The PDK used here is ASAP7 with modified .lib files: the timing, capacitance and power values were changed, while the .lef, .gds and wire RC files are unchanged. All results below are for the modified .lib, and differ from what the original PDK gives.

File: src/rtl/seg7_scan_driver.sv
// Two-digit multiplexed seven-segment driver for a common-anode panel.
// Each frame snapshots the tens/ones nibbles of display_led and scans
// blank -> tens -> blank -> ones. The blank slots provide dead time between
// digit selects.
// Optional build macro: SEG7_LZ_SUPPRESS_EN blanks a leading tens zero.
module seg7_scan_driver #(
    parameter int unsigned pSCAN_CNT_VALUE = 99,
    parameter int unsigned pBLANK_CYCLES   = 4
) (
    input  logic            clk,
    input  logic            rst_n,
    input  logic            en,
    input  logic [1:0][7:0] display_led,
    output logic [6:0]      seg_n,
    output logic [1:0]      dig_n,
    output logic            frame_start
);

    localparam int unsigned ShowLen  = pSCAN_CNT_VALUE + 1;
    localparam int unsigned BlankLen = pBLANK_CYCLES;
    localparam int unsigned MaxLen   = (ShowLen > BlankLen) ? ShowLen : BlankLen;
    localparam int unsigned CntW     = (MaxLen > 1) ? $clog2(MaxLen) : 1;

    localparam logic [CntW-1:0] ShowLast  = CntW'(ShowLen - 1);
    localparam logic [CntW-1:0] BlankLast = CntW'(BlankLen - 1);

    localparam logic [6:0] SegBlank = 7'h7F;

    typedef enum logic [2:0] {
        StIdle,
        StBlankT,
        StShowT,
        StBlankO,
        StShowO
    } state_e;

    state_e          state_q, state_d;
    logic [CntW-1:0] cnt_q, cnt_d;
    logic [3:0]      tens_q, ones_q;
    logic            capture;
    logic [6:0]      seg_d;
    logic [1:0]      dig_d;
    logic            frame_start_d;

    // Active-low segment decode; nibbles above 9 show a dash.
    function automatic logic [6:0] decode(input logic [3:0] nib);
        logic [6:0] seg;
        case (nib)
            4'd0:    seg = 7'h40;
            4'd1:    seg = 7'h79;
            4'd2:    seg = 7'h24;
            4'd3:    seg = 7'h30;
            4'd4:    seg = 7'h19;
            4'd5:    seg = 7'h12;
            4'd6:    seg = 7'h02;
            4'd7:    seg = 7'h78;
            4'd8:    seg = 7'h00;
            4'd9:    seg = 7'h10;
            default: seg = 7'h3F;
        endcase
        return seg;
    endfunction

    // Next-state, slot counter and snapshot capture strobe.
    always_comb begin
        state_d = state_q;
        cnt_d   = cnt_q + CntW'(1);
        capture = 1'b0;
        if (!en) begin
            state_d = StIdle;
            cnt_d   = '0;
        end else begin
            unique case (state_q)
                StIdle: begin
                    state_d = StBlankT;
                    cnt_d   = '0;
                    capture = 1'b1;
                end
                StBlankT: begin
                    if (cnt_q == BlankLast) begin
                        state_d = StShowT;
                        cnt_d   = '0;
                    end
                end
                StShowT: begin
                    if (cnt_q == ShowLast) begin
                        state_d = StBlankO;
                        cnt_d   = '0;
                    end
                end
                StBlankO: begin
                    if (cnt_q == BlankLast) begin
                        state_d = StShowO;
                        cnt_d   = '0;
                    end
                end
                StShowO: begin
                    if (cnt_q == ShowLast) begin
                        state_d = StBlankT;
                        cnt_d   = '0;
                        capture = 1'b1;
                    end
                end
                default: begin
                    state_d = StIdle;
                    cnt_d   = '0;
                end
            endcase
        end
    end

    // Pin values derived from the current state; registered one cycle later.
    always_comb begin
        seg_d         = SegBlank;
        dig_d         = 2'b11;
        frame_start_d = (state_q == StBlankT) && (cnt_q == '0);
        unique case (state_q)
            StShowT: begin
`ifdef SEG7_LZ_SUPPRESS_EN
                if (tens_q != 4'd0) begin
                    dig_d = 2'b01;
                    seg_d = decode(tens_q);
                end
`else
                dig_d = 2'b01;
                seg_d = decode(tens_q);
`endif
            end
            StShowO: begin
                dig_d = 2'b10;
                seg_d = decode(ones_q);
            end
            default: ;
        endcase
    end

    // Scanner state, slot counter and per-frame digit snapshot.
    always_ff @(posedge clk or negedge rst_n) begin
        if (!rst_n) begin
            state_q <= StIdle;
            cnt_q   <= '0;
            tens_q  <= 4'd0;
            ones_q  <= 4'd0;
        end else begin
            state_q <= state_d;
            cnt_q   <= cnt_d;
            if (capture) begin
                tens_q <= display_led[1][3:0];
                ones_q <= display_led[0][3:0];
            end
        end
    end

    // Registered pins.
    always_ff @(posedge clk or negedge rst_n) begin
        if (!rst_n) begin
            seg_n       <= SegBlank;
            dig_n       <= 2'b11;
            frame_start <= 1'b0;
        end else begin
            seg_n       <= seg_d;
            dig_n       <= dig_d;
            frame_start <= frame_start_d;
        end
    end

endmodule

File: config.mk
export PLATFORM = asap7
export DESIGN_NAME = seg7_scan_driver
export DESIGN_NICKNAME = d
export VERILOG_FILES = /design/src/rtl/seg7_scan_driver.sv
export SDC_FILE = /design/constraint.sdc
export NUM_CORES = 1
export LEC_CHECK = 0
export ABC_AREA = 1
export BC_NLDM_LIB_FILES = /design/modified/asap7sc7p5t_AO_RVT_FF_nldm_211120.lib /design/modified/asap7sc7p5t_INVBUF_RVT_FF_nldm_220122.lib /design/modified/asap7sc7p5t_OA_RVT_FF_nldm_211120.lib /design/modified/asap7sc7p5t_SIMPLE_RVT_FF_nldm_211120.lib /design/modified/asap7sc7p5t_SEQ_RVT_FF_nldm_220123.lib
export BUFFER_PORTS_ARGS = -buffer_cell BUFx4_ASAP7_75t_R
export CORE_ASPECT_RATIO = 0.75
export CORE_UTILIZATION = 57
export CORNER = BC
export CTS_CLUSTER_DIAMETER = 10
export DETAILED_ROUTE_END_ITERATION = 8
export HOLD_SLACK_MARGIN = 15.0
export PLACE_DENSITY = 0.81
export SLEW_MARGIN = 10
export SYNTH_ARGS = -nofsm -noshare
export SYNTH_HDL_FRONTEND = slang
export SYNTH_SLANG_ARGS = --single-unit
File: constraint.sdc
# times in ps, capacitances in fF
create_clock -name clk -period 148 [get_ports clk]
set_clock_uncertainty 10 [all_clocks]
set_input_delay 29.6 -clock clk [delete_from_list [all_inputs] [get_ports clk]]
set_output_delay 29.6 -clock clk [all_outputs]
set_load 2 [all_outputs]
File: asap7_excerpts/config.mk
# Excerpt of asap7/config.mk
# A value set with ?= is a default, which the design's own settings replace.
export DONT_USE_CELLS          = *x1p*_ASAP7* *xp*_ASAP7*
export DONT_USE_CELLS          += SDF* ICG*
export PLACE_DENSITY ?= 0.60
export MIN_ROUTING_LAYER       ?= M2
export MIN_CLK_ROUTING_LAYER   ?= M4
export MAX_ROUTING_LAYER       ?= M7
File: asap7_excerpts/tech.lef
# Excerpt of asap7/lef/asap7_tech_1x_201209.lef
LAYER M1
  TYPE ROUTING ;
  DIRECTION VERTICAL ;
  PITCH 0.036 ;
  WIDTH 0.018 ;
END M1
LAYER M2
  TYPE ROUTING ;
  DIRECTION HORIZONTAL ;
  WIDTH 0.018 ;
  PITCH 0.045 0.036 ;
END M2
LAYER M3
  TYPE ROUTING ;
  DIRECTION VERTICAL ;
  PITCH 0.036 ;
  WIDTH 0.018 ;
END M3
LAYER M4
  TYPE ROUTING ;
  DIRECTION HORIZONTAL ;
  PITCH 0.048 ;
  WIDTH 0.024 ;
END M4
LAYER M5
  TYPE ROUTING ;
  DIRECTION VERTICAL ;
  PITCH 0.048 ;
  WIDTH 0.024 ;
END M5
LAYER M6
  TYPE ROUTING ;
  DIRECTION HORIZONTAL ;
  PITCH 0.064 ;
  WIDTH 0.032 ;
END M6
LAYER M7
  TYPE ROUTING ;
  DIRECTION VERTICAL ;
  PITCH 0.064 ;
  WIDTH 0.032 ;
  TYPE ROUTING ;
  DIRECTION VERTICAL ;
END M7
# Excerpt of asap7/lef/asap7sc7p5t_28_R_1x_220121a.lef
SITE asap7sc7p5t
  CLASS CORE ;
  SIZE 0.054 BY 0.270 ;
END asap7sc7p5t
File: asap7_excerpts/setRC.tcl
# Excerpt of asap7/setRC.tcl
# kohm/um and fF/um, for estimates until the routed wires are extracted.
set_layer_rc -layer M2 -resistance 4.62311E-02 -capacitance 1.84542E-01
set_layer_rc -layer M3 -resistance 3.63251E-02 -capacitance 1.53955E-01
set_layer_rc -layer M4 -resistance 2.03083E-02 -capacitance 1.89434E-01
set_layer_rc -layer M5 -resistance 1.93005E-02 -capacitance 1.71593E-01
set_layer_rc -layer M6 -resistance 1.18619E-02 -capacitance 1.76146E-01
set_layer_rc -layer M7 -resistance 1.25311E-02 -capacitance 1.47030E-01
set_wire_rc -signal -resistance 3.23151E-02 -capacitance 1.73323E-01
set_wire_rc -clock -resistance 5.13971E-02 -capacitance 1.44549E-01
File: asap7_excerpts/modified/cells.lib
/* modified .lib (not the original values) */
/* Excerpt of the modified library that the flow read. Cells: for some kinds of gate, the type with
   the most instances after synthesis of the first run. It also covers part of the worst setup path
   after synthesis of the first run. Some of that path's arcs have their delay table, with only the
   index points near the path's slews and loads. Further tables are examples, with their first few
   index points only. Units and nominal conditions, the same in each file, are given once.
   Everything else is left out. */
/* /design/modified/asap7sc7p5t_AO_RVT_FF_nldm_211120.lib (modified) */
library (asap7sc7p5t_AO_RVT_FF_nldm_211120) {
  delay_model : table_lookup;
  capacitive_load_unit (1,ff);
  leakage_power_unit : "1pW";
  time_unit : "1ps";
  voltage_unit : "1V";
  input_threshold_pct_fall : 50;
  input_threshold_pct_rise : 50;
  nom_voltage : 0.77;
  output_threshold_pct_fall : 50;
  output_threshold_pct_rise : 50;
  slew_lower_threshold_pct_fall : 10;
  slew_lower_threshold_pct_rise : 10;
  slew_upper_threshold_pct_fall : 90;
  slew_upper_threshold_pct_rise : 90;
  lu_table_template (delay_template_7x7_x1) {
    variable_1 : input_net_transition;
    variable_2 : total_output_net_capacitance;
  }
  cell (AO21x1_ASAP7_75t_R) {
    area : 0.08748;
    leakage_power () {
      value : 134.505;
    }
    pin (Y) {
      direction : output;
      function : "(A1 * A2) + (B)";
      timing () {
        related_pin : "A1";
        timing_sense : positive_unate;
        timing_type : combinational;
        cell_rise (delay_template_7x7_x1) {
          index_1 ("5, 10");
          index_2 ("0.72, 1.44, 2.88");
          values ( \
            "9.8444, 11.6605, 14.9134", \
            "10.5454, 12.3644, 15.613" \
          );
        }
      }
    }
    pin (A1) {
      direction : input;
      capacitance : 0.75021;
      rise_capacitance : 0.75021;
      fall_capacitance : 0.740032;
    }
    pin (A2) {
      direction : input;
      capacitance : 0.767349;
      rise_capacitance : 0.767349;
      fall_capacitance : 0.767141;
    }
    pin (B) {
      direction : input;
      capacitance : 0.7677;
      rise_capacitance : 0.75845;
      fall_capacitance : 0.7677;
    }
  }
}
/* /design/modified/asap7sc7p5t_INVBUF_RVT_FF_nldm_220122.lib (modified) */
library (asap7sc7p5t_INVBUF_RVT_FF_nldm_211120) {
  lu_table_template (delay_template_7x7_x1) {
    variable_1 : input_net_transition;
    variable_2 : total_output_net_capacitance;
  }
  power_lut_template (power_template_7x7_x1) {
    variable_1 : input_transition_time;
    variable_2 : total_output_net_capacitance;
  }
  cell (BUFx12f_ASAP7_75t_R) {
    area : 0.26244;
    leakage_power () {
      value : 678.418;
    }
    pin (Y) {
      direction : output;
      function : "A";
      timing () {
        related_pin : "A";
        timing_sense : positive_unate;
        timing_type : combinational;
        cell_fall (delay_template_7x7_x1) {
          index_1 ("20, 40, 80");
          index_2 ("11.52, 23.04");
          values ( \
            "12.4797, 14.4589", \
            "15.4611, 17.5059", \
            "19.6479, 21.8068" \
          );
        }
      }
    }
    pin (A) {
      direction : input;
      capacitance : 2.6798;
      rise_capacitance : 2.6798;
      fall_capacitance : 2.67482;
    }
  }
  cell (INVx1_ASAP7_75t_R) {
    area : 0.04374;
    leakage_power () {
      value : 50.5551;
    }
    pin (Y) {
      direction : output;
      function : "!A";
      timing () {
        related_pin : "A";
        timing_sense : negative_unate;
        timing_type : combinational;
        cell_rise (delay_template_7x7_x1) {
          index_1 ("5, 10, 20");
          index_2 ("0.72, 1.44, 2.88");
          values ( \
            "3.65512, 5.04493, 7.76641", \
            "4.69528, 6.22841, 8.93762", \
            "6.1673, 8.20377, 11.4128" \
          );
        }
      }
      internal_power () {
        related_pin : "A";
        rise_power (power_template_7x7_x1) {
          index_1 ("5, 10, 20");
          index_2 ("0.72, 1.44, 2.88");
          values ( \
            "0.132697, 0.136666, 0.139922", \
            "0.127764, 0.130153, 0.13257", \
            "0.129487, 0.130421, 0.131199" \
          );
        }
      }
    }
    pin (A) {
      direction : input;
      capacitance : 0.587996;
      rise_capacitance : 0.587963;
      fall_capacitance : 0.587996;
    }
  }
}
/* /design/modified/asap7sc7p5t_OA_RVT_FF_nldm_211120.lib (modified) */
library (asap7sc7p5t_OA_RVT_FF_nldm_211120) {
  lu_table_template (delay_template_7x7_x1) {
    variable_1 : input_net_transition;
    variable_2 : total_output_net_capacitance;
  }
  cell (OAI21x1_ASAP7_75t_R) {
    area : 0.11664;
    leakage_power () {
      value : 183.149;
    }
    pin (Y) {
      direction : output;
      function : "(!A1 * !A2) + (!B)";
      timing () {
        related_pin : "A2";
        timing_sense : negative_unate;
        timing_type : combinational;
        cell_rise (delay_template_7x7_x1) {
          index_1 ("5, 10");
          index_2 ("0.72, 1.44");
          values ( \
            "6.32667, 7.88533", \
            "7.30146, 8.88224" \
          );
        }
      }
    }
    pin (A1) {
      direction : input;
      capacitance : 1.38792;
      rise_capacitance : 1.38792;
      fall_capacitance : 1.37191;
    }
    pin (A2) {
      direction : input;
      capacitance : 1.20839;
      rise_capacitance : 1.20692;
      fall_capacitance : 1.20839;
    }
    pin (B) {
      direction : input;
      capacitance : 1.54436;
      rise_capacitance : 1.54366;
      fall_capacitance : 1.54436;
    }
  }
}
/* /design/modified/asap7sc7p5t_SIMPLE_RVT_FF_nldm_211120.lib (modified) */
library (asap7sc7p5t_SIMPLE_RVT_FF_nldm_250407) {
  lu_table_template (delay_template_7x7) {
    variable_1 : input_net_transition;
    variable_2 : total_output_net_capacitance;
  }
  power_lut_template (power_template_7x7) {
    variable_1 : input_transition_time;
    variable_2 : total_output_net_capacitance;
  }
  cell (AND3x1_ASAP7_75t_R) {
    area : 0.08748;
    cell_leakage_power : 128.32;
    leakage_power () {
      value : 128.32;
    }
    pin (Y) {
      direction : output;
      function : "(A * B * C)";
      timing () {
        related_pin : "A";
        timing_sense : positive_unate;
        timing_type : combinational;
        cell_rise (delay_template_7x7) {
          index_1 ("5, 10, 20");
          index_2 ("0.72, 1.44, 2.88");
          values ( \
            "10.4224, 12.1163, 15.0087", \
            "11.2533, 12.9377, 15.8257", \
            "12.9003, 14.5936, 17.4907" \
          );
        }
      }
    }
    pin (A) {
      direction : input;
      capacitance : 0.666388;
      rise_capacitance : 0.66547;
      fall_capacitance : 0.666388;
    }
    pin (B) {
      direction : input;
      capacitance : 0.624696;
      rise_capacitance : 0.624696;
      fall_capacitance : 0.613302;
    }
    pin (C) {
      direction : input;
      capacitance : 0.658325;
      rise_capacitance : 0.658325;
      fall_capacitance : 0.646148;
    }
  }
  cell (NAND2x1_ASAP7_75t_R) {
    area : 0.08748;
    cell_leakage_power : 149.697;
    leakage_power () {
      value : 149.697;
    }
    pin (Y) {
      direction : output;
      function : "(!A) + (!B)";
      internal_power () {
        related_pin : "B";
        rise_power (power_template_7x7) {
          index_1 ("5, 10, 20");
          index_2 ("0.72, 1.44, 2.88");
          values ( \
            "0.204604, 0.223698, 0.241169", \
            "0.186611, 0.203177, 0.222446", \
            "0.18025, 0.19016, 0.203456" \
          );
        }
      }
    }
    pin (A) {
      direction : input;
      capacitance : 1.13293;
      rise_capacitance : 1.13293;
      fall_capacitance : 1.09758;
    }
    pin (B) {
      direction : input;
      capacitance : 1.13458;
      rise_capacitance : 1.13289;
      fall_capacitance : 1.13458;
    }
  }
  cell (NAND2x2_ASAP7_75t_R) {
    area : 0.1458;
    pin (Y) {
      direction : output;
      function : "(!A) + (!B)";
      timing () {
        related_pin : "A";
        timing_sense : negative_unate;
        timing_type : combinational;
        cell_rise (delay_template_7x7) {
          index_1 ("10, 20");
          index_2 ("1.44, 2.88, 5.76");
          values ( \
            "7.01147, 8.53388, 11.4899", \
            "9.1689, 10.9912, 14.0752" \
          );
        }
      }
    }
    pin (A) {
      direction : input;
      capacitance : 2.20404;
      rise_capacitance : 2.20404;
      fall_capacitance : 2.138;
    }
    pin (B) {
      direction : input;
      capacitance : 2.33285;
      rise_capacitance : 2.32885;
      fall_capacitance : 2.33285;
    }
  }
  cell (NOR2x1_ASAP7_75t_R) {
    area : 0.08748;
    cell_leakage_power : 53.2126;
    leakage_power () {
      value : 53.2126;
    }
    pin (Y) {
      direction : output;
      function : "(!A * !B)";
    }
    pin (A) {
      direction : input;
      capacitance : 1.04586;
      rise_capacitance : 1.01064;
      fall_capacitance : 1.04586;
    }
    pin (B) {
      direction : input;
      capacitance : 1.06002;
      rise_capacitance : 1.06002;
      fall_capacitance : 1.05814;
    }
  }
  cell (NOR2x2_ASAP7_75t_R) {
    area : 0.1458;
    pin (Y) {
      direction : output;
      function : "(!A * !B)";
      timing () {
        related_pin : "B";
        timing_sense : negative_unate;
        timing_type : combinational;
        cell_fall (delay_template_7x7) {
          index_1 ("5, 10, 20");
          index_2 ("2.88, 5.76, 11.52");
          values ( \
            "6.32057, 9.17793, 14.7421", \
            "7.53312, 10.4237, 16.0269", \
            "9.47346, 12.9124, 18.5968" \
          );
        }
      }
    }
    pin (A) {
      direction : input;
      capacitance : 2.02398;
      rise_capacitance : 1.95723;
      fall_capacitance : 2.02398;
    }
    pin (B) {
      direction : input;
      capacitance : 2.13752;
      rise_capacitance : 2.13752;
      fall_capacitance : 2.13347;
    }
  }
  cell (OR3x1_ASAP7_75t_R) {
    area : 0.08748;
    cell_leakage_power : 136.149;
    leakage_power () {
      value : 136.149;
    }
    pin (Y) {
      direction : output;
      function : "(A) + (B) + (C)";
      timing () {
        related_pin : "A";
        timing_sense : positive_unate;
        timing_type : combinational;
        cell_rise (delay_template_7x7) {
          index_1 ("5, 10");
          index_2 ("0.72, 1.44, 2.88");
          values ( \
            "9.08683, 10.9802, 14.5289", \
            "10.3669, 12.2626, 15.8182" \
          );
        }
      }
    }
    pin (A) {
      direction : input;
      capacitance : 0.581789;
      rise_capacitance : 0.581789;
      fall_capacitance : 0.580696;
    }
    pin (B) {
      direction : input;
      capacitance : 0.545736;
      rise_capacitance : 0.535299;
      fall_capacitance : 0.545736;
    }
    pin (C) {
      direction : input;
      capacitance : 0.575179;
      rise_capacitance : 0.563515;
      fall_capacitance : 0.575179;
    }
  }
  cell (TIEHIx1_ASAP7_75t_R) {
    area : 0.04374;
    cell_leakage_power : 1.3924;
    leakage_power () {
      value : 1.3924;
    }
    pin (H) {
      direction : output;
      function : "1";
    }
  }
}
/* /design/modified/asap7sc7p5t_SEQ_RVT_FF_nldm_220123.lib (modified) */
library (asap7sc7p5t_SEQ_RVT_FF_nldm_220123) {
  lu_table_template (delay_template_7x7) {
    variable_1 : input_net_transition;
    variable_2 : total_output_net_capacitance;
  }
  power_lut_template (passive_power_template_7x1) {
    variable_1 : input_transition_time;
  }
  cell (DFFASRHQNx1_ASAP7_75t_R) {
    area : 0.37908;
    leakage_power () {
      value : 211.645;
    }
    pin (QN) {
      direction : output;
      function : "IQN";
      timing () {
        related_pin : "CLK";
        timing_sense : non_unate;
        timing_type : rising_edge;
        cell_rise (delay_template_7x7) {
          index_1 ("5, 10");
          index_2 ("1.44, 2.88, 5.76");
          values ( \
            "20.6427, 23.6158, 28.5515", \
            "21.4205, 24.395, 29.3298" \
          );
        }
      }
    }
    pin (CLK) {
      direction : input;
      capacitance : 0.417616;
      rise_capacitance : 0.417616;
      fall_capacitance : 0.417455;
      internal_power () {
        when : "(!D * !RESETN * !SETN * !QN)";
        rise_power (passive_power_template_7x1) {
          index_1 ("5, 10");
          values ( \
            "0.464955, 0.458227" \
          );
        }
      }
    }
    pin (D) {
      direction : input;
      capacitance : 0.517446;
      rise_capacitance : 0.517446;
      fall_capacitance : 0.515024;
    }
    pin (RESETN) {
      direction : input;
      capacitance : 0.666414;
      rise_capacitance : 0.666414;
      fall_capacitance : 0.664251;
    }
    pin (SETN) {
      direction : input;
      capacitance : 0.966502;
      rise_capacitance : 0.964551;
      fall_capacitance : 0.966502;
    }
    ff (IQN,IQNN) {
      clear : "!SETN";
      clocked_on : "CLK";
      next_state : "!D";
      preset : "!RESETN";
    }
  }
}
(results with the modified .lib)
Yosys cells after proc, flatten, opt, wreduce, memory -nomap -nowiden
Memory sizes are Yosys's and may differ from the RTL's.
Cells that the tools add are included.

storage, ports and cells
  output and inout port bits = 10
  bits in read-only memories = 224
  memory bits (writable) = 0
  latch bits = 0
  bits in registers = 28
  memories = 2
  input port bits = 19
  word-level logic and storage cells = 41

cells by class
  bitwise gates (word level) = 0
  muxes and demuxes = 15
  order comparisons = 0
  $add $sub $neg = 1
  eq/ne operators = 10
  reduce and logical (&&, ||, !) cells = 6
  div/mod/pow operators = 0
  $mul = 0
  shifts and indexed selects = 0

memory list
  memory           depth  bits a word  read ports  clocked after Yosys merged registers in  write ports  RTL line  source
  (no name shown)  16     7            1           0                                        0            48        case (nib)
  (no name shown)  16     7            1           0                                        0            48

operators with widths
  operator                                       number
  case mux 7 bit (2 select lines)                2
  2-to-1 mux 7 bit                               3
  2-to-1 mux 3 bit                               5
  case mux 3 bit (5 select lines)                1
  inequality test 3 bit, second input constant   4
  adder 7 x 1 -> 7 bit, second input constant    1
  == test 7 x 2 -> 1 bit, second input constant  1
  == test 7 bit, second input constant           1
  zero test 7 bit                                1
  == test 3 x 2 -> 1 bit, second input constant  2
  case mux 2 bit (2 select lines)                1
  AND reduction 4 bit                            1
  OR reduction 2 bit                             2
  == test 3 x 1 -> 1 bit, second input constant  1
  == test 3 bit, second input constant           1
  zero test 3 bit                                1
  2-to-1 mux 1 bit                               2
  case mux 1 bit (2 select lines)                1
  logical AND 1 bit                              1

Depth between registers and ports, before layout
Gate-level depths: netlist of the first run.

  depth in word-level cells = 4
  mapped depth = 8
  mapped depth without buffers = 7

Worst setup path after synthesis of the first run
No wires, ideal clock.

  kind = register to register
  start = register cnt_q[0]
  end = register ones_q[3]
  buffers on the path = 1
  setup slack = 33.7 ps
  arrival time = 96.7 ps
  stages on the path, launching flop included = 8
  library setup time = 7.6 ps
  required time = 130.4 ps
  cells stage by stage = DFFASRHQNx1 NOR2x2 NAND2x2 NOR2x2 NOR2x2 NOR2x2 BUFx12f OAI21x1

on the way
  longest elaborated chain between the ends = 4

ends and longest elaborated chain
  what                             RTL line  source
  from (decl)                      38        logic [CntW-1:0] cnt_q, cnt_d;
  from (signal assigned)           146       cnt_q <= cnt_d;
  == test 7 bit                    98        if (cnt_q == ShowLast) begin
  2-to-1 mux 1 bit                 98
  case mux 1 bit (2 select lines)  73        unique case (state_q)
  2-to-1 mux 1 bit                 69        if (!en) begin
  to (signal assigned)             149       ones_q <= display_led[0][3:0];
  to (decl)                        39        logic [3:0] tens_q, ones_q;

Every way passes these cells.
A chain may end at the register's enable or synchronous reset.

Worst setup path in the final report of the first run
  start = register cnt_q[0]
  end = register tens_q[1]

on the way
  longest elaborated chain between the ends = 4

ends and longest elaborated chain
  what                             RTL line  source
  == test 7 bit                    98
  2-to-1 mux 1 bit                 98
  case mux 1 bit (2 select lines)  73
  2-to-1 mux 1 bit                 69
  to (signal assigned)             148       tens_q <= display_led[1][3:0];
  to (decl)                        39

Every way passes these cells.

Cells and area after synthesis of the first run, for the excerpt's cell types
instances and area
  library cell                   number  total area (um2)
  INVx1                          37      1.618
  NAND2x1                        32      2.799
  DFFASRHQNx1                    28      10.614
  AND3x1                         18      1.575
  OAI21x1                        11      1.283
  AO21x1                         11      0.962
  NOR2x1                         7       0.612
  NAND2x2                        5       0.729
  NOR2x2                         5       0.729
  BUFx12f                        1       0.262
  OR3x1                          1       0.087
  TIEHIx1                        1       0.044
  types not in the excerpt (11)  34      3.645
  all cells                      191     24.961

Worst setup path after synthesis of the first run, arc by arc
No wires, ideal clock.

launch
  kind = register to register
  launch clock arrival = 0.0 ps

arcs
  library cell  timing arc  transitions  input transition (ps)  load capacitance (fF)  cell delay (ps)
  DFFASRHQNx1   CLK->QN     rise->rise   0.0                    3.97                   24.7
  NOR2x2        B->Y        rise->fall   17.2                   4.72                   11.0
  NAND2x2       A->Y        fall->rise   14.3                   3.53                   10.3
  NOR2x2        B->Y        rise->fall   12.7                   4.16                   9.4
  NOR2x2        B->Y        fall->rise   12.5                   2.14                   7.4
  NOR2x2        B->Y        rise->fall   10.0                   9.48                   14.0
  BUFx12f       A->Y        fall->fall   23.3                   14.33                  13.5
  OAI21x1       A2->Y       fall->rise   7.5                    0.52                   6.4

at the end point
  arrival time = 96.7 ps
  required time = 130.4 ps
  setup slack = 33.7 ps

(results with the modified .lib)
==> flow_summary.toml, run 1 <==
[outcome]
status = "finished, final reports clean"

[die]
die_h_um = 7.73
ios = 29
fp.dieW_um = 9.64
dieArea_um2 = 74.5
row_count = 20
core_area_um2 = 41.1
initial_utilization = 0.607

[setup_path]
worstPathRequired_ps = 155
r2r_setup_slack_ps = 16
crit_top_cell = "NOR2x2"
cp.arrival_ps = 139
critPathKind = "flip-flop to flip-flop"
cp_top_family = "simple AND/OR/NAND/NOR gates"
worst-path-buf-inv = 2
worstPathCellList = "NOR2x2, NAND2x2, NOR2x2, NOR2x2, NOR2x2, BUFx3, OAI21x1, BUFx2"
critPathSlowestCell = "DFFASRHQNx1"
critPathLaunchType = "flip-flop"
reg2reg_to = "tens_q[1]$_DFFE_PN0P_"
cp_slowest_stage_delay_ps = 28
end_kind = "flip-flop"
r2r-start = "cnt_q[0]$_DFF_PN0_"
cp_max_fo = 7
worst-path-stages = 8
reg2reg_depth = 8

[clock_tree]
postCtsResizedCells = 0
cts.clk_slew.worst_paths_ps = 20
htree_levels = 1
cts_buffer_depth = 2
cts_buffers = 3
hold_buffers = 15
cts_tree = "built"
cts_setup_buffers = 0
insertion_delay_ps = 24
root_buffer = "BUFx2"
cts_sinks = 28

[power]
share_comb_of_total_power = 0.503
p_int_mw = 1.02
p_seq_frac = 0.416
pwr-share-clk = 0.081
power.density_nw_per_um2 = 53200
cellLeakagePower_nw = 26.3
p_sw_frac = 0.373
finalPower_mw = 1.62
p_switching_uw = 606
ir_worst_vdd_mv = 17.3

[drt]
drc = 0
vias_per_cell = 5.57
num_vias = 1650
drtAntennaViolNets = 0
avgRoutedWirePerCell_um = 1.21
drtIter0Drc = 16
routed_wl_um = 358
firstDrtPassIters = 4

[placement]
hpwlAfterDp_um = 292
placement.cell_area_um2 = 29.1
gp_congestion = 0.542
port_buffers = 20

[cells_and_area]
syn_to_final_growth_pct = 22.3
finalInstanceArea_um2 = 30.5
diodes = 0
layout_commonest_cell = "INVx1"
layout-drive-gt1-share = 0.266
fin_nets = 276
layout_common_cells = "37 x INVx1, 32 x NAND2x1, 28 x DFFASRHQNx1, 28 x TIEHIx1, 20 x BUFx4"

[timing]
fmax_mhz = 7550
slew_viol_final = 0
tns_ps = 0
setup_viol = 0
rsz0062_at_grt = "false"
period_share = 0.895
tightestPinTransition_ps = 56.3
fin_crit_ps = 132
slew_headroom = 0.824
hold_viol_final = 0

[synthesis]
synth-seq-cells = 28
synth_area_per_cell_um2 = 0.131
yosysSeqAreaShare = 0.425
synth_cell_types = 23
synthTopCellsByArea = "DFFASRHQNx1 43%, NAND2x1 11%, INVx1 6.5%"
syn-cell-area_um2 = 25.0
syn_inst = 191
yosys_warnings = 1
synth_top_area_share = 0.425
yosysTopAreaCell = "DFFASRHQNx1"

[global_routing]
grt_first_pass_wirelength_um = 620
grt_use_total = 0.0647
grt_overflow_total = 0
grt_pass1_vias = 1424
grt_max_degree = 29

[worst_hold_path]
hold_class = "flip-flop to flip-flop"
min_delay_path_depth = 1
min_from = "tens_q[3]$_DFFE_PN0P_"
whs_endpoint = "tens_q[3]$_DFFE_PN0P_"

[job]
max_cap_viol_count = 0
[power by group through the flow]
stage | Sequential [mW] | Clock [mW] | Combinational (mW)
after global routing | 0.684 | 0.139 | 0.855
after floorplan | 0.674 | 0 | 0.649
after global placement | 0.687 | 0 | 0.775
after CTS | 0.676 | 0.133 | 0.819
after detailed placement | 0.688 | 0 | 0.782
final | 0.675 | 0.131 | 0.817
[final cells by class]
type | instances | area [um2]
flip-flops and latches | 28 | 10.6
inverters | 39 | 1.74
repair buffers | 37 | 3.31
multi-input cells | 120 | 12.1
well taps | 40 | 1.17
fillers | 236 | 10.6
tie cells | 28 | 1.22
clock buffers | 4 | 0.335
[how the worst max path moves through the flow]
stage | startpoint | endpoint | slack, ps
3_3_place_gp | cnt_q[0]$_DFF_PN0_ | tens_q[1]$_DFFE_PN0P_ | 29
2_1_floorplan | cnt_q[0]$_DFF_PN0_ | ones_q[3]$_DFFE_PN0P_ | 34
3_5_place_dp | state_q[2]$_DFFE_PN0P_ | state_q[1]$_DFFE_PN0P_ | 28
4_1_cts | cnt_q[0]$_DFF_PN0_ | tens_q[1]$_DFFE_PN0P_ | 17
6_report | cnt_q[0]$_DFF_PN0_ | tens_q[1]$_DFFE_PN0P_ | 16
5_1_grt | cnt_q[0]$_DFF_PN0_ | tens_q[1]$_DFFE_PN0P_ | 13
[sequential cells by signal, summed over array words and instances (netlist names)]
| name | cells |
|---|---|
| seg_n | 7 |
| frame_start | 1 |
| dig_n | 2 |
| state_q | 3 |
| tens_q | 4 |
| ones_q | 4 |
| cnt_q | 7 |
[per-stage QoR]
step	setup slack (ps)	utilization	hold WS [ps]	cells
after CTS	17.1	0.742	15.4	296
after floorplan	33.7	-	6.45	218
after global placement	28.6	0.707	14.4	277
final	15.6	0.742	15.4	296
after detailed placement	27.7	0.707	14.5	277
after global routing	12.7	0.742	16.1	296
[synth_stat cells (all sizes together)]
library cell	count
INV	39
NAND2	37
DFFASRHQN	28
AND3	18
NOR2	12
AO21	11
OAI21	11
AND2	9
AOI21	6
OA21	6
AND4	4
BUF	3
AND5	2
NAND3	2
AOI211	1
OR3	1
TIEHI	1
[cell families after synthesis]
| family | after synthesis | share of synthesized area |
|---|---|---|
| simple gates | 85 | 0.336 |
| flops | 28 | 0.425 |
| other cells | 1 | 0.00175 |
| buf+inv | 42 | 0.0870 |
| compound gates | 35 | 0.150 |
[routing by layer]
metal	vias to the layer above	track usage	routed length, um
M1	702	-	-
M2	871	0.161	152
M3	68	0.119	157
M4	9	0.0277	42
M5	0	0.0112	5
M6	0	0	0
M7	-	0	0
Note: power is estimated with default switching activity, not from simulation.
==> run 2, diff against run 1 <==
Settings changed: ABC_AREA 1 to default, ABC_CLOCK_PERIOD_IN_PS from default to 148, CORE_UTILIZATION 57 to 56, MAX_ROUTING_LAYER from default to M5, PLACE_DENSITY 0.81 to 0.8.
(results with the modified .lib)
==> flow_summary.toml, run 2 <==
[placement]
post-place-ws_ps = 16.6
gp_congestion = 0.581
port_buffers = 20
placement.cell_area_um2 = 27.2
hpwlAfterDp_um = 306
dp_cells = 246

[die]
initial_utilization = 0.581
fp.dieW_um = 9.41
core_area_um2 = 39.7
die_h_um = 7.56
ios = 29
dieArea_um2 = 71.1
row_count = 20

[synthesis]
synth_most_common_cell = "DFFASRHQNx1"
synthTopCellsByArea = "DFFASRHQNx1 46%, OA211x2 5.1%, AND3x1 4.6%"
synthArstFlopShare = 1.00
synth_cell_types = 31
syn_inst = 162
yosysTopAreaCell = "DFFASRHQNx1"
yosys_warnings = 1
synth_top_flop_cell = "DFFASRHQNx1"
synth_area_per_cell_um2 = 0.142
synth-seq-cells = 28
synth_top_area_share = 0.460
yosysSeqAreaShare = 0.460
syn-cell-area_um2 = 23.1
synth_commonest_cells = "28 x DFFASRHQNx1, 24 x INVx1, 12 x AND3x1"

[clock_tree]
cts_buffers = 3
cts.clk_slew.worst_paths_ps = 19
cts_sinks = 28
cts_tree = "built"
insertion_delay_ps = 24
htree_levels = 1
postCtsResizedCells = 0
root_buffer = "BUFx2"
cts_buffer_depth = 2

[worst_hold_path]
min_from = "en"
min_delay_path_depth = 3
hold_class = "input port to flip-flop"
whs_endpoint = "cnt_q[2]$_DFF_PN0_"

[cells_and_area]
top_regs = "cnt_q: 7 flops, seg_n: 7 flops"
diodes = 0
instances_no_fill = 253
fin_nets = 233
postLayoutCoreUtil = 0.701
syn_to_final_growth_pct = 20.6
finalInstanceArea_um2 = 27.8
layout-drive-gt1-share = 0.310
layout_common_cells = "28 x DFFASRHQNx1, 28 x TIEHIx1, 24 x INVx1"

[drt]
route.m4.wl_um = 41
avgRoutedWirePerCell_um = 1.55
vias_per_cell = 6.63
wl_m2_um = 157
top_layer_used = "M5"
wl_m3_um = 188
firstDrtPassIters = 3
drtIter0Drc = 41
drc = 0
num_vias = 1677
drtAntennaViolNets = 0
routed_wl_um = 392

[global_routing]
grt_pass1_vias = 1535
grt_overflow_total = 0
grt_first_pass_wirelength_um = 677
grt_use_total = 0.0936
grt_max_degree = 29

[power]
cellLeakagePower_nw = 23.5
power.density_nw_per_um2 = 21100
ir_worst_vdd_mv = 6.81
finalPower_uw = 588

[setup_path]
r2r-start = "cnt_q[0]$_DFF_PN0_"
end_kind = "flip-flop"
critPathLaunchType = "flip-flop"
critPathKind = "flip-flop to flip-flop"
reg2reg_to = "cnt_q[6]$_DFF_PN0_"
cp_max_fo = 7
reg2reg_depth = 4
cp.arrival_ps = 141
worstPathRequired_ps = 154
r2r_setup_slack_ps = 13

[timing]
fmax_mhz = 7410
slew_viol_final = 0
setup_viol = 0
rsz0062_at_grt = "false"
holdWs_ps = 16.9
hold_viol_final = 0
tightestPinTransition_ps = 60.1
slew_headroom = 0.812
fin_crit_ps = 135
period_share = 0.912
tns_ps = 0
setup_ws_ps = 13.0

[outcome]
status = "finished, final reports clean"

[job]
max_cap_viol_count = 0
run 2: changes by cell type in the layout (fill, tap and decap cells not counted), sizes merged, moves of 4 or more:
cell   before  now
OR4         0    5
XOR2        0    4
NOR2       12    5
OA211       0   10
AO32        0    4
AOI21       6    1
NAND2      37    6
INV        39   26
BUF        41   29
OR3         1    8
AND3       18   13
OAI21      11    3
run 2: critical path: stages (launching register included):
cell         delay, ps
DFFASRHQNx1         32
OR4x1               28
OR3x1               23
XOR2x2              21
AND3x1              11
run 2: layer usage:
metal | up-vias | track usage
M3 | 105 | 0.139
M2 | 917 | 0.176
M7 | - | -
M5 | 0 | 0.00970
M4 | 9 | 0.0256
M6 | 0 | -
M1 | 646 | -
run 2: what timing repair did:
action	4_1_cts	5_1_grt
hold endpoints to repair	34	0
setup buffers	0	0
endpoints found under the setup margin	0	0
hold buffers	3	0
run 2: cell families after synthesis:
logic type,synth area share
compound gates,0.200
other cells,0.00190
buf+inv,0.0670
xor+xnor,0.0417
simple gates,0.229
flops,0.460
run 2: final cells by class:
cell class	instances	area, um2
multi-input cells	102	10.8
inverters	26	1.17
fillers	202	11.9
tie cells	28	1.22
clock buffers	4	0.335
well taps	40	1.17
flip-flops and latches	28	10.6
repair buffers	25	2.43
run 2: worst max path at each step:
stage	from	cells after the start	endpoint	slack (ps)
after floorplan	cnt_q[0]$_DFF_PN0_	4	cnt_q[6]$_DFF_PN0_	13
after global placement	cnt_q[0]$_DFF_PN0_	4	cnt_q[6]$_DFF_PN0_	18
after detailed placement	cnt_q[0]$_DFF_PN0_	4	state_q[0]$_DFFE_PN0P_	17
after CTS	cnt_q[0]$_DFF_PN0_	4	cnt_q[6]$_DFF_PN0_	14
after global routing	cnt_q[0]$_DFF_PN0_	4	cnt_q[6]$_DFF_PN0_	12
final	cnt_q[0]$_DFF_PN0_	4	cnt_q[6]$_DFF_PN0_	13
run 2: power by group:
group	switching (mW)	internal, mW	total, mW
sequential	0.0245	0.315	0.340
combinational	0.0563	0.0634	0.120
clock	0.0691	0.0591	0.128
==> run 3, diff against run 2 <==
Settings changed: CORE_UTILIZATION 56 to 58, CTS_BUF_LIST from default to BUFx8_ASAP7_75t_R, PLACE_DENSITY 0.8 to 0.83.
(results with the modified .lib)
==> flow_summary.toml, run 3 (synthesis gave the netlist of run 2 again) <==
[timing]
period_share = 0.896
slew_viol_final = 0
slew_headroom = 0.863
hold_viol_final = 0
tightestPinTransition_ps = 43.8
fmax_mhz = 7540
setup_ws_ps = 15.5
tns_ps = 0
fin_crit_ps = 133
setup_viol = 0
rsz0062_at_grt = "false"
holdWs_ps = 15.2

[clock_tree]
htree_levels = 1
cts_buffer_depth = 2
cts_buffers = 3
cts_tree = "built"
insertion_delay_ps = 24
root_buffer = "BUFx8"
cts_sinks = 28
cts.clk_slew.worst_paths_ps = 10

[global_routing]
grt_use_total = 0.0977
grt_overflow_total = 0
grt_first_pass_wirelength_um = 669
grt_pass1_vias = 1495
grt_max_degree = 17

[cells_and_area]
layout-drive-gt1-share = 0.310
finalInstanceArea_um2 = 28.0
syn_to_final_growth_pct = 21.4
fin_nets = 234
instances_no_fill = 251
layout_common_cells = "28 x DFFASRHQNx1, 28 x TIEHIx1, 24 x INVx1"
top_regs = "cnt_q: 7 flops, seg_n: 7 flops"
diodes = 0

[die]
die_h_um = 7.46
row_count = 19
fp.dieW_um = 9.28
core_area_um2 = 37.1
dieArea_um2 = 69.2
initial_utilization = 0.621
ios = 29

[placement]
port_buffers = 20
hpwlAfterDp_um = 306
gp_congestion = 0.597
dp_cells = 244
post-place-ws_ps = 16.5
placement.cell_area_um2 = 27.2

[drt]
num_vias = 1653
drc = 0
wl_m2_um = 158
routed_wl_um = 407
vias_per_cell = 6.59
route.m4.wl_um = 41
wl_m3_um = 200
avgRoutedWirePerCell_um = 1.62
drtIter0Drc = 56
drtAntennaViolNets = 0
firstDrtPassIters = 2

[setup_path]
r2r-start = "cnt_q[1]$_DFF_PN0_"
r2r_setup_slack_ps = 15
cp.arrival_ps = 144
cp_max_fo = 6
critPathLaunchType = "flip-flop"
reg2reg_to = "state_q[0]$_DFFE_PN0P_"
critPathKind = "flip-flop to flip-flop"
reg2reg_depth = 4
end_kind = "flip-flop"
worstPathRequired_ps = 159

[power]
power.density_nw_per_um2 = 23200
ir_worst_vdd_mv = 8.60
cellLeakagePower_nw = 23.8

[worst_hold_path]
hold_class = "input port to asynchronous set/reset pin"

[outcome]
status = "finished, final reports clean"

[job]
max_cap_viol_count = 0
## run 3: repair_timing
action	in CTS	in global routing
gates resized for setup	0	0
endpoints found under the hold margin	34	0
hold buffers	4	0
setup buffers	0	0
## run 3: worst max path at each step
stage                                  start  depth (start not counted)  slack (ps)                endpoint
after detailed placement  cnt_q[0]$_DFF_PN0_                          4          17  state_q[0]$_DFFE_PN0P_
final                     cnt_q[1]$_DFF_PN0_                          4          15  state_q[0]$_DFFE_PN0P_
after global routing      cnt_q[0]$_DFF_PN0_                          4          13  state_q[0]$_DFFE_PN0P_
after global placement    cnt_q[0]$_DFF_PN0_                          4          18      cnt_q[6]$_DFF_PN0_
after floorplan           cnt_q[0]$_DFF_PN0_                          4          13      cnt_q[6]$_DFF_PN0_
after CTS                 cnt_q[0]$_DFF_PN0_                          4          15  state_q[0]$_DFFE_PN0P_
## run 3: metal layers
| layer | track usage | part of all wire | vias up |
|---|---|---|---|
| M7 | - | 0 | - |
| M6 | - | 0 | 0 |
| M5 | 0.0172 | 0.017 | 0 |
| M4 | 0.0240 | 0.10 | 10 |
| M3 | 0.144 | 0.49 | 104 |
| M2 | 0.180 | 0.39 | 892 |
| M1 | - | - | 647 |
## run 3: critical path, cell delays in order, from the launching register on
cell	delay [ps]
DFFASRHQNx1	29
OR2x6	22
OR4x1	30
AO22x1	18
OA211x2	21
## run 3: layout make-up
type | count | area [um2]
Clock buffer | 3 | 0.525
Inverter | 26 | 1.17
Timing Repair Buffer | 26 | 2.51
Fill cell | 191 | 9.13
Tie cell | 28 | 1.22
Sequential cell | 28 | 10.6
Tap cell | 38 | 1.11
Multi-Input combinational cell | 102 | 10.8
## run 3: power breakdown
part | switching (mW) | leakage, nW | internal, mW
Sequential | 0.0245 | 3.59 | 0.319
Clock | 0.0696 | 0.594 | 0.115
Combinational | 0.0568 | 19.6 | 0.0640
Total | 0.151 | 23.8 | 0.497
## run 3: stage by stage
stage	total power, mW	util
2_1_floorplan	0.438	-
3_3_place_gp	0.461	0.732
3_5_place_dp	0.464	0.732
4_1_cts	0.649	0.754
5_1_grt	0.663	0.754
6_report	0.648	0.754
